==> src/rtl/linebuffer_ctrl_pkg.sv <==
// linebuffer_pkg: shared types and width helpers for the line-buffer
// stencil controllers.
//   lb_state_e - controller state (IDLE, RUN)
//   lb_cnt_w   - bit width of a counter for range 0..n-1 (minimum 1)
package linebuffer_pkg;

    typedef enum logic {
        IDLE = 1'b0,
        RUN  = 1'b1
    } lb_state_e;

    function automatic int lb_cnt_w(input int n);
        return (n > 1) ? $clog2(n) : 1;
    endfunction

endpackage

==> src/rtl/linebuffer_ctrl_if.sv <==
// linebuffer_ctrl_if: pixel-in and window-out handshakes of linebuffer_ctrl.
//   in_valid/in_sof/in_ready     - raster pixel stream from the source
//   win_valid/win_sof/win_eol    - completed-window flags to the kernel
//   win_ready                    - kernel consumes the window
// slave  = controller side, master = source/kernel side.
interface linebuffer_ctrl_if;

    logic in_valid;
    logic in_sof;
    logic in_ready;
    logic win_valid;
    logic win_ready;
    logic win_sof;
    logic win_eol;

    modport slave (
        input  in_valid, in_sof, win_ready,
        output in_ready, win_valid, win_sof, win_eol
    );

    modport master (
        output in_valid, in_sof, win_ready,
        input  in_ready, win_valid, win_sof, win_eol
    );

endinterface

==> src/rtl/linebuffer_ctrl_raster_counter.sv <==
// raster_counter: column/row position of the most recently counted pixel.
//   clk, rst - clock, async active-high reset
//   clr      - the pixel being counted is the first of a frame: load (0,0)
//   inc      - advance one pixel in raster order (wraps explicitly)
//   col, row - position of the most recently counted pixel
//   last     - the next inc lands on (WIDTH-1, HEIGHT-1), the final pixel
module raster_counter
    import linebuffer_pkg::*;
#(
    parameter  int WIDTH  = 8,
    parameter  int HEIGHT = 8,
    localparam int CW     = lb_cnt_w(WIDTH),
    localparam int RW     = lb_cnt_w(HEIGHT)
) (
    input  logic          clk,
    input  logic          rst,
    input  logic          clr,
    input  logic          inc,
    output logic [CW-1:0] col,
    output logic [RW-1:0] row,
    output logic          last
);

    always_ff @(posedge clk or posedge rst) begin
        if (rst) begin
            col <= '0;
            row <= '0;
        end else if (clr) begin
            col <= '0;
            row <= '0;
        end else if (inc) begin
            if (col == CW'(WIDTH - 1)) begin
                col <= '0;
                row <= (row == RW'(HEIGHT - 1)) ? '0 : row + RW'(1);
            end else begin
                col <= col + CW'(1);
            end
        end
    end

    // Looks one pixel ahead so the caller can act on the accept of the
    // final pixel itself rather than a cycle late.
    assign last = (col == CW'(WIDTH - 2)) && (row == RW'(HEIGHT - 1));

endmodule

==> src/rtl/linebuffer_ctrl.sv <==
// linebuffer_ctrl: stream controller for the line-buffer stencil path.
//   clk, rst   - clock, async active-high reset
//   bus        - pixel-in / window-out handshakes (slave modport)
//   shift_en   - advance line buffers and window registers (combinational)
//   col, row   - position of the most recently shifted pixel
//   frame_done - pulse the cycle after the last pixel of a frame shifts
//   sync_err   - pulse after a framing violation (stray pixel or in_sof)
module linebuffer_ctrl
    import linebuffer_pkg::*;
#(
    parameter  int WIDTH  = 8,
    parameter  int HEIGHT = 8,
    parameter  int KERNEL = 3,
    localparam int CW     = lb_cnt_w(WIDTH),
    localparam int RW     = lb_cnt_w(HEIGHT)
) (
    input  logic              clk,
    input  logic              rst,
    linebuffer_ctrl_if.slave  bus,
    output logic              shift_en,
    output logic [CW-1:0]     col,
    output logic [RW-1:0]     row,
    output logic              frame_done,
    output logic              sync_err
);

    lb_state_e     state;
    logic          win_valid_q, win_sof_q, win_eol_q;
    logic          frame_done_q, sync_err_q;
    logic          in_ready, accept, sof_acc, inc, cnt_last;
    logic          col_wrap, completing;
    logic [CW-1:0] nxt_col;
    logic [RW-1:0] nxt_row;

    raster_counter #(.WIDTH(WIDTH), .HEIGHT(HEIGHT)) u_cnt (
        .clk  (clk),
        .rst  (rst),
        .clr  (sof_acc),
        .inc  (inc),
        .col  (col),
        .row  (row),
        .last (cnt_last)
    );

    always_comb begin
        // Holding in_ready low while a window waits keeps the taps frozen.
        in_ready = (state == IDLE) || !win_valid_q || bus.win_ready;
        accept   = bus.in_valid && in_ready;
        sof_acc  = accept && bus.in_sof;
        shift_en = accept && ((state == RUN) || bus.in_sof);
        inc      = shift_en && !bus.in_sof;
        // Position of the pixel being shifted now (non-SOF case). An SOF
        // pixel lands at (0,0) and can never complete a window.
        col_wrap   = (col == CW'(WIDTH - 1));
        nxt_col    = col_wrap ? '0 : col + CW'(1);
        nxt_row    = col_wrap ? row + RW'(1) : row;
        completing = inc && (nxt_col >= CW'(KERNEL - 1)) &&
                     (nxt_row >= RW'(KERNEL - 1));
    end

    always_ff @(posedge clk or posedge rst) begin
        if (rst) begin
            state        <= IDLE;
            win_valid_q  <= 1'b0;
            win_sof_q    <= 1'b0;
            win_eol_q    <= 1'b0;
            frame_done_q <= 1'b0;
            sync_err_q   <= 1'b0;
        end else begin
            frame_done_q <= inc && cnt_last;
            sync_err_q   <= accept && (((state == IDLE) && !bus.in_sof) ||
                                       ((state == RUN)  &&  bus.in_sof));
            case (state)
                IDLE:    if (sof_acc) state <= RUN;
                RUN:     if (inc && cnt_last) state <= IDLE;
                default: state <= IDLE;
            endcase
            if (completing) begin
                win_valid_q <= 1'b1;
                win_sof_q   <= (nxt_col == CW'(KERNEL - 1)) &&
                               (nxt_row == RW'(KERNEL - 1));
                win_eol_q   <= col_wrap ? 1'b0 : (nxt_col == CW'(WIDTH - 1));
            end else if (bus.win_ready) begin
                win_valid_q <= 1'b0;
            end
        end
    end

    assign bus.in_ready  = in_ready;
    assign bus.win_valid = win_valid_q;
    assign bus.win_sof   = win_sof_q;
    assign bus.win_eol   = win_eol_q;
    assign frame_done    = frame_done_q;
    assign sync_err      = sync_err_q;

endmodule

==> src/flat_wrapper.sv <==
// flat-port wrapper written by rule: the top's interface ports become plain ports
module linebuffer_ctrl_flat import linebuffer_pkg::*;
#(
    parameter  int WIDTH  = 8,
    parameter  int HEIGHT = 8,
    parameter  int KERNEL = 3,
    localparam int CW     = lb_cnt_w(WIDTH),
    localparam int RW     = lb_cnt_w(HEIGHT)
)
  (clk, rst, shift_en, col, row, frame_done, sync_err, bus_in_valid, bus_in_sof, bus_win_ready, bus_in_ready, bus_win_valid, bus_win_sof, bus_win_eol);
  linebuffer_ctrl_if bus_i ();
  input  logic clk;
  input  logic rst;
  output logic shift_en;
  output logic [CW-1:0] col;
  output logic [RW-1:0] row;
  output logic frame_done;
  output logic sync_err;
  input wire logic [$bits(bus_i.in_valid)-1:0] bus_in_valid;
  input wire logic [$bits(bus_i.in_sof)-1:0] bus_in_sof;
  input wire logic [$bits(bus_i.win_ready)-1:0] bus_win_ready;
  output wire logic [$bits(bus_i.in_ready)-1:0] bus_in_ready;
  output wire logic [$bits(bus_i.win_valid)-1:0] bus_win_valid;
  output wire logic [$bits(bus_i.win_sof)-1:0] bus_win_sof;
  output wire logic [$bits(bus_i.win_eol)-1:0] bus_win_eol;
  assign bus_i.in_valid = bus_in_valid;
  assign bus_i.in_sof = bus_in_sof;
  assign bus_i.win_ready = bus_win_ready;
  assign bus_in_ready = bus_i.in_ready;
  assign bus_win_valid = bus_i.win_valid;
  assign bus_win_sof = bus_i.win_sof;
  assign bus_win_eol = bus_i.win_eol;
  linebuffer_ctrl #(.WIDTH(WIDTH), .HEIGHT(HEIGHT), .KERNEL(KERNEL)) u_core (.clk(clk), .rst(rst), .bus(bus_i), .shift_en(shift_en), .col(col), .row(row), .frame_done(frame_done), .sync_err(sync_err));
endmodule
==> config.mk <==
export PLATFORM = ihp-sg13g2
export DESIGN_NAME = linebuffer_ctrl_flat
export DESIGN_NICKNAME = d
export VERILOG_FILES = /design/src/rtl/linebuffer_ctrl_pkg.sv /design/src/rtl/linebuffer_ctrl_if.sv /design/src/rtl/linebuffer_ctrl_raster_counter.sv /design/src/rtl/linebuffer_ctrl.sv /design/src/flat_wrapper.sv
export SDC_FILE = /design/constraint.sdc
export NUM_CORES = 1
export LEC_CHECK = 0
export ABC_AREA = 1
export BUFFER_PORTS_ARGS = -buffer_cell sg13g2_buf_4
export CAP_MARGIN = 30
export CORE_MARGIN = 30
export CORE_UTILIZATION = 30
export DETAILED_ROUTE_END_ITERATION = 16
export GPL_ROUTABILITY_DRIVEN = 0
export MAX_ROUTING_LAYER = Metal4
export PLACE_DENSITY = 0.6
export SETUP_SLACK_MARGIN = 0.05
export SLEW_MARGIN = 40
export SYNTH_ARGS = -nofsm -noshare
export SYNTH_HDL_FRONTEND = slang
export SYNTH_HIERARCHICAL = 1
export SYNTH_SLANG_ARGS = --single-unit
==> constraint.sdc <==
create_clock -name clk -period 2.7 [get_ports clk]
set_input_delay 0.27 -clock clk [delete_from_list [all_inputs] [get_ports clk]]
set_output_delay 0.27 -clock clk [all_outputs]
set_load 0.1 [all_outputs]
==> results.sh <==
export IMPL_outcome="finished, final reports clean"
export IMPL_cpLargestDelayFamily="simple AND/OR/NAND/NOR gates"
export IMPL_reg2reg_from="u_core/bus.win_valid$_DFFE_PP0P_"
export IMPL_nets=118
export IMPL_ir_worst_vdd_mv=1.87
export IMPL_worstSetupStartpointType="flop"
export IMPL_pwr_density_cell_nw_per_um2=295
export IMPL_critPathSlowestCell="dfrbpq_1"
export IMPL_grt_setup_unrepaired="no"
export IMPL_n_fill_cell=257
export IMPL_r2r_cells=9
export IMPL_cts_buffers=3
export IMPL_ff_latch_area_sq_um=588
export IMPL_overflow=0
export IMPL_fanout_violations=0
export IMPL_routed_wl_mm=2.36
export IMPL_cts_sinks=12
export IMPL_whs_path_depth=3
export IMPL_ys_warn_count=5
export IMPL_crit_path_end="u_core/u_cnt/row[0]$_DFFE_PP0P_"
export IMPL_worstPathRequired_ps=2760
export IMPL_grt_usage_pct=3.06
export IMPL_std_cell_rows=16
export IMPL_initial_core_util_pct=32.0
export IMPL_period_minus_slack_ps=1110
export IMPL_cp_data_arrival_time_ps=1170
export IMPL_critPathMaxStageDelay_ps=200
export IMPL_netlist_instances=90
export IMPL_crit_cells=9
export IMPL_yosys_area_top_type_share_pct=47.9
export IMPL_r2r_end="u_core/u_cnt/row[0]$_DFFE_PP0P_"
export IMPL_drive_above_1_share_pct=25.2
export IMPL_finalCritPeriodShare_pct=41.2
export IMPL_clock_path_buffers=2
export IMPL_setup_viol=0
export IMPL_cts_resized=0
export IMPL_wl_per_cell_um=21.2
export IMPL_dp_hpwl_mm=1.93
export IMPL_htreeDepth=1
export IMPL_grt_first_pass_wirelength_mm=3.76
export IMPL_antenna_found_initial=0
export IMPL_dieArea_sq_um=15400
export IMPL_syn_to_final_growth_pct=22.9
export IMPL_ys_seq_area_share_pct=47.9
export IMPL_dpl_worst_slack_ps=1480
export IMPL_cts_reportedPaths_clkPinSlew_ps=70
export IMPL_clock_latency_ps=170
export IMPL_p_leak_uw=0.150
export IMPL_fin_worst_skew_ps=7.64
export IMPL_wl_metal4_um=0
export IMPL_synth_area_per_cell_sq_um=13.6
export IMPL_synth_seq_cells=12
export IMPL_drt_initial_drc_count=22
export IMPL_tightest_slew_ps=236
export IMPL_metal2_length_mm=1.11
export IMPL_wl_metal3_mm=1.24
export IMPL_fin_ws_ps=1590
export IMPL_first_pass_iters=2
export IMPL_slew_headroom_pct=90.6
export IMPL_yosysUniqueCellTypes=20
export IMPL_drc_errors=0
export IMPL_cts_root_buf="buf_2"
export IMPL_ios=18
export IMPL_core_sq_um=3830
export IMPL_synth_top_cell_by_area="dfrbpq_1"
export IMPL_die_w_um=124
export IMPL_hold_violations=0
export IMPL_crit_path_start="u_core/bus.win_valid$_DFFE_PP0P_"
export IMPL_cts_tree="done"
export IMPL_placedCellCount=108
export IMPL_synth_area_top_cells="dfrbpq_1 48%, nand2_1 15%, nor2_1 7.1%"
export IMPL_routed_top_layer="Metal3"
export IMPL_crit_buf_inv=1
export IMPL_synth_area_sq_um=1230
export IMPL_via_count=602
export IMPL_maxCapViolCount=0
export IMPL_ff2ff_setup_slack_ps=1590
export IMPL_tap_cell_count=0
export IMPL_drtAntennaViolNets=0
export IMPL_n_antenna_cell=0
export IMPL_setup_worst_path_end_class="flop"
export IMPL_cts_setup_buffers=0
export IMPL_placed_cell_area_sq_um=1480
export IMPL_hold_path_class="primary input to flop"
export IMPL_grt_pass1_vias=643
export IMPL_postCtsHoldBufs=0
export IMPL_path_cells="inv_1 -> nor2_2 -> nand2_2 -> nand2_2 -> nor2_1 -> nor2_1 -> nor2_1 -> nand4_1 -> nand2_1"
export IMPL_syn_num_nets=95
export IMPL_fin_area_sq_um=1510
export IMPL_critPathMaxFanout=5
export IMPL_drv_slew=0
export IMPL_fin_setup_tns_ps=0
export IMPL_crit_top_cell="nor2_1"
export IMPL_die_y_um=124
export IMPL_numPortBuffers=17
export IMPL_fmax_mhz=899
export IMPL_worstSetupPathType="flop to flop"
export IMPL_stdcell_count=111
export IMPL_grt_max_degree=9
export IMPL_multi_input_area_sq_um=562
export IMPL_vias_per_cell=5.42
[registers in the layout (all words and copies together) (netlist names)]
register / cells
u_core/bus.win_eol: 1
u_core/bus.win_sof: 1
u_core/bus.win_valid: 1
u_core/frame_done: 1
u_core/state: 1
u_core/sync_err: 1
u_core/u_cnt/col: 3
u_core/u_cnt/row: 3
[tightest hold or removal path, cell delays in order]
cell     delay (ps)
buf_4            60
nand2_2          50
nor2_1           30
[how the worst min path moves through the flow]
stage	start	to	slack [ps]
final	bus_in_valid	u_core/sync_err$_DFF_PP0_	280
after global placement	u_core/bus.win_sof$_DFFE_PP0P_	u_core/bus.win_sof$_DFFE_PP0P_	290
after global routing	bus_in_valid	u_core/sync_err$_DFF_PP0_	280
after detailed placement	u_core/bus.win_sof$_DFFE_PP0P_	u_core/bus.win_sof$_DFFE_PP0P_	280
after floorplan	u_core/state$_DFF_PP0_	u_core/frame_done$_DFF_PP0_	350
after CTS	bus_in_valid	u_core/sync_err$_DFF_PP0_	280
[metal layers]
| metal | vias to the layer above | track usage (%) |
|---|---|---|
| Metal5 | - | - |
| Metal1 | 331 | - |
| Metal2 | 271 | 4.32 |
| Metal3 | 0 | 4.47 |
| Metal4 | 0 | 0 |
[cells in the mapped netlist]
cell and n:
nor2_1 12, nor4_1 1, o21ai_1 2, nand2b_2 1, dfrbpq_1 12, nand3_1 4, nand2_1 26, inv_4 1
xor2_1 1, nor4_2 1, nor2b_1 3, nand4_1 2, a21oi_2 1, or2_1 1, nand2_2 3, nand2b_1 2
nor2_2 1, nor3_1 3, inv_1 12, a21oi_1 1
[final cells by class]
class	instances	area share [%]
clock buffer	3	1.81
inverter	13	5.05
multi-input combinational	65	37.3
sequential	12	39.0
timing repair buffer	18	16.8
[where the power goes]
group	switching, uW	internal, uW	total (uW)
Clock	36.1	22.3	58.5
Combinational	82.8	33.2	116
Sequential	14.9	256	271
Total	134	311	445
[cell families after synthesis]
group	count (synthesis)	share of synthesized area (%)
compound gates	4	3.40
xor+xnor	1	1.18
buf+inv	13	6.21
flops	12	47.9
simple gates	60	41.3
[placed cells by master, fill, tap and decap left out]
cell	Yosys	layout
nand2_1	26	26
buf_4	0	17
inv_1	12	12
nor2_1	12	12
dfrbpq_1	12	12
nand3_1	4	4
buf_2	0	3
nor2b_1	3	3
nand2_2	3	3
nor3_1	3	3
nand2b_1	2	2
nand4_1	2	2
o21ai_1	2	2
buf_1	0	1
inv_4	1	1
nor2_2	1	1
nor4_2	1	1
or2_1	1	1
nor4_1	1	1
a21oi_1	1	1
xor2_1	1	1
a21oi_2	1	1
nand2b_2	1	1
[per-stage QoR]
stage,total power [uW],utilization [%],hold slack [ps]
after global routing,464,39.3,276
after detailed placement,393,38.6,283
after floorplan,358,-,354
after CTS,449,39.3,275
after global placement,392,38.6,285
final,445,39.3,283
(Power assumes the default switching activity.)
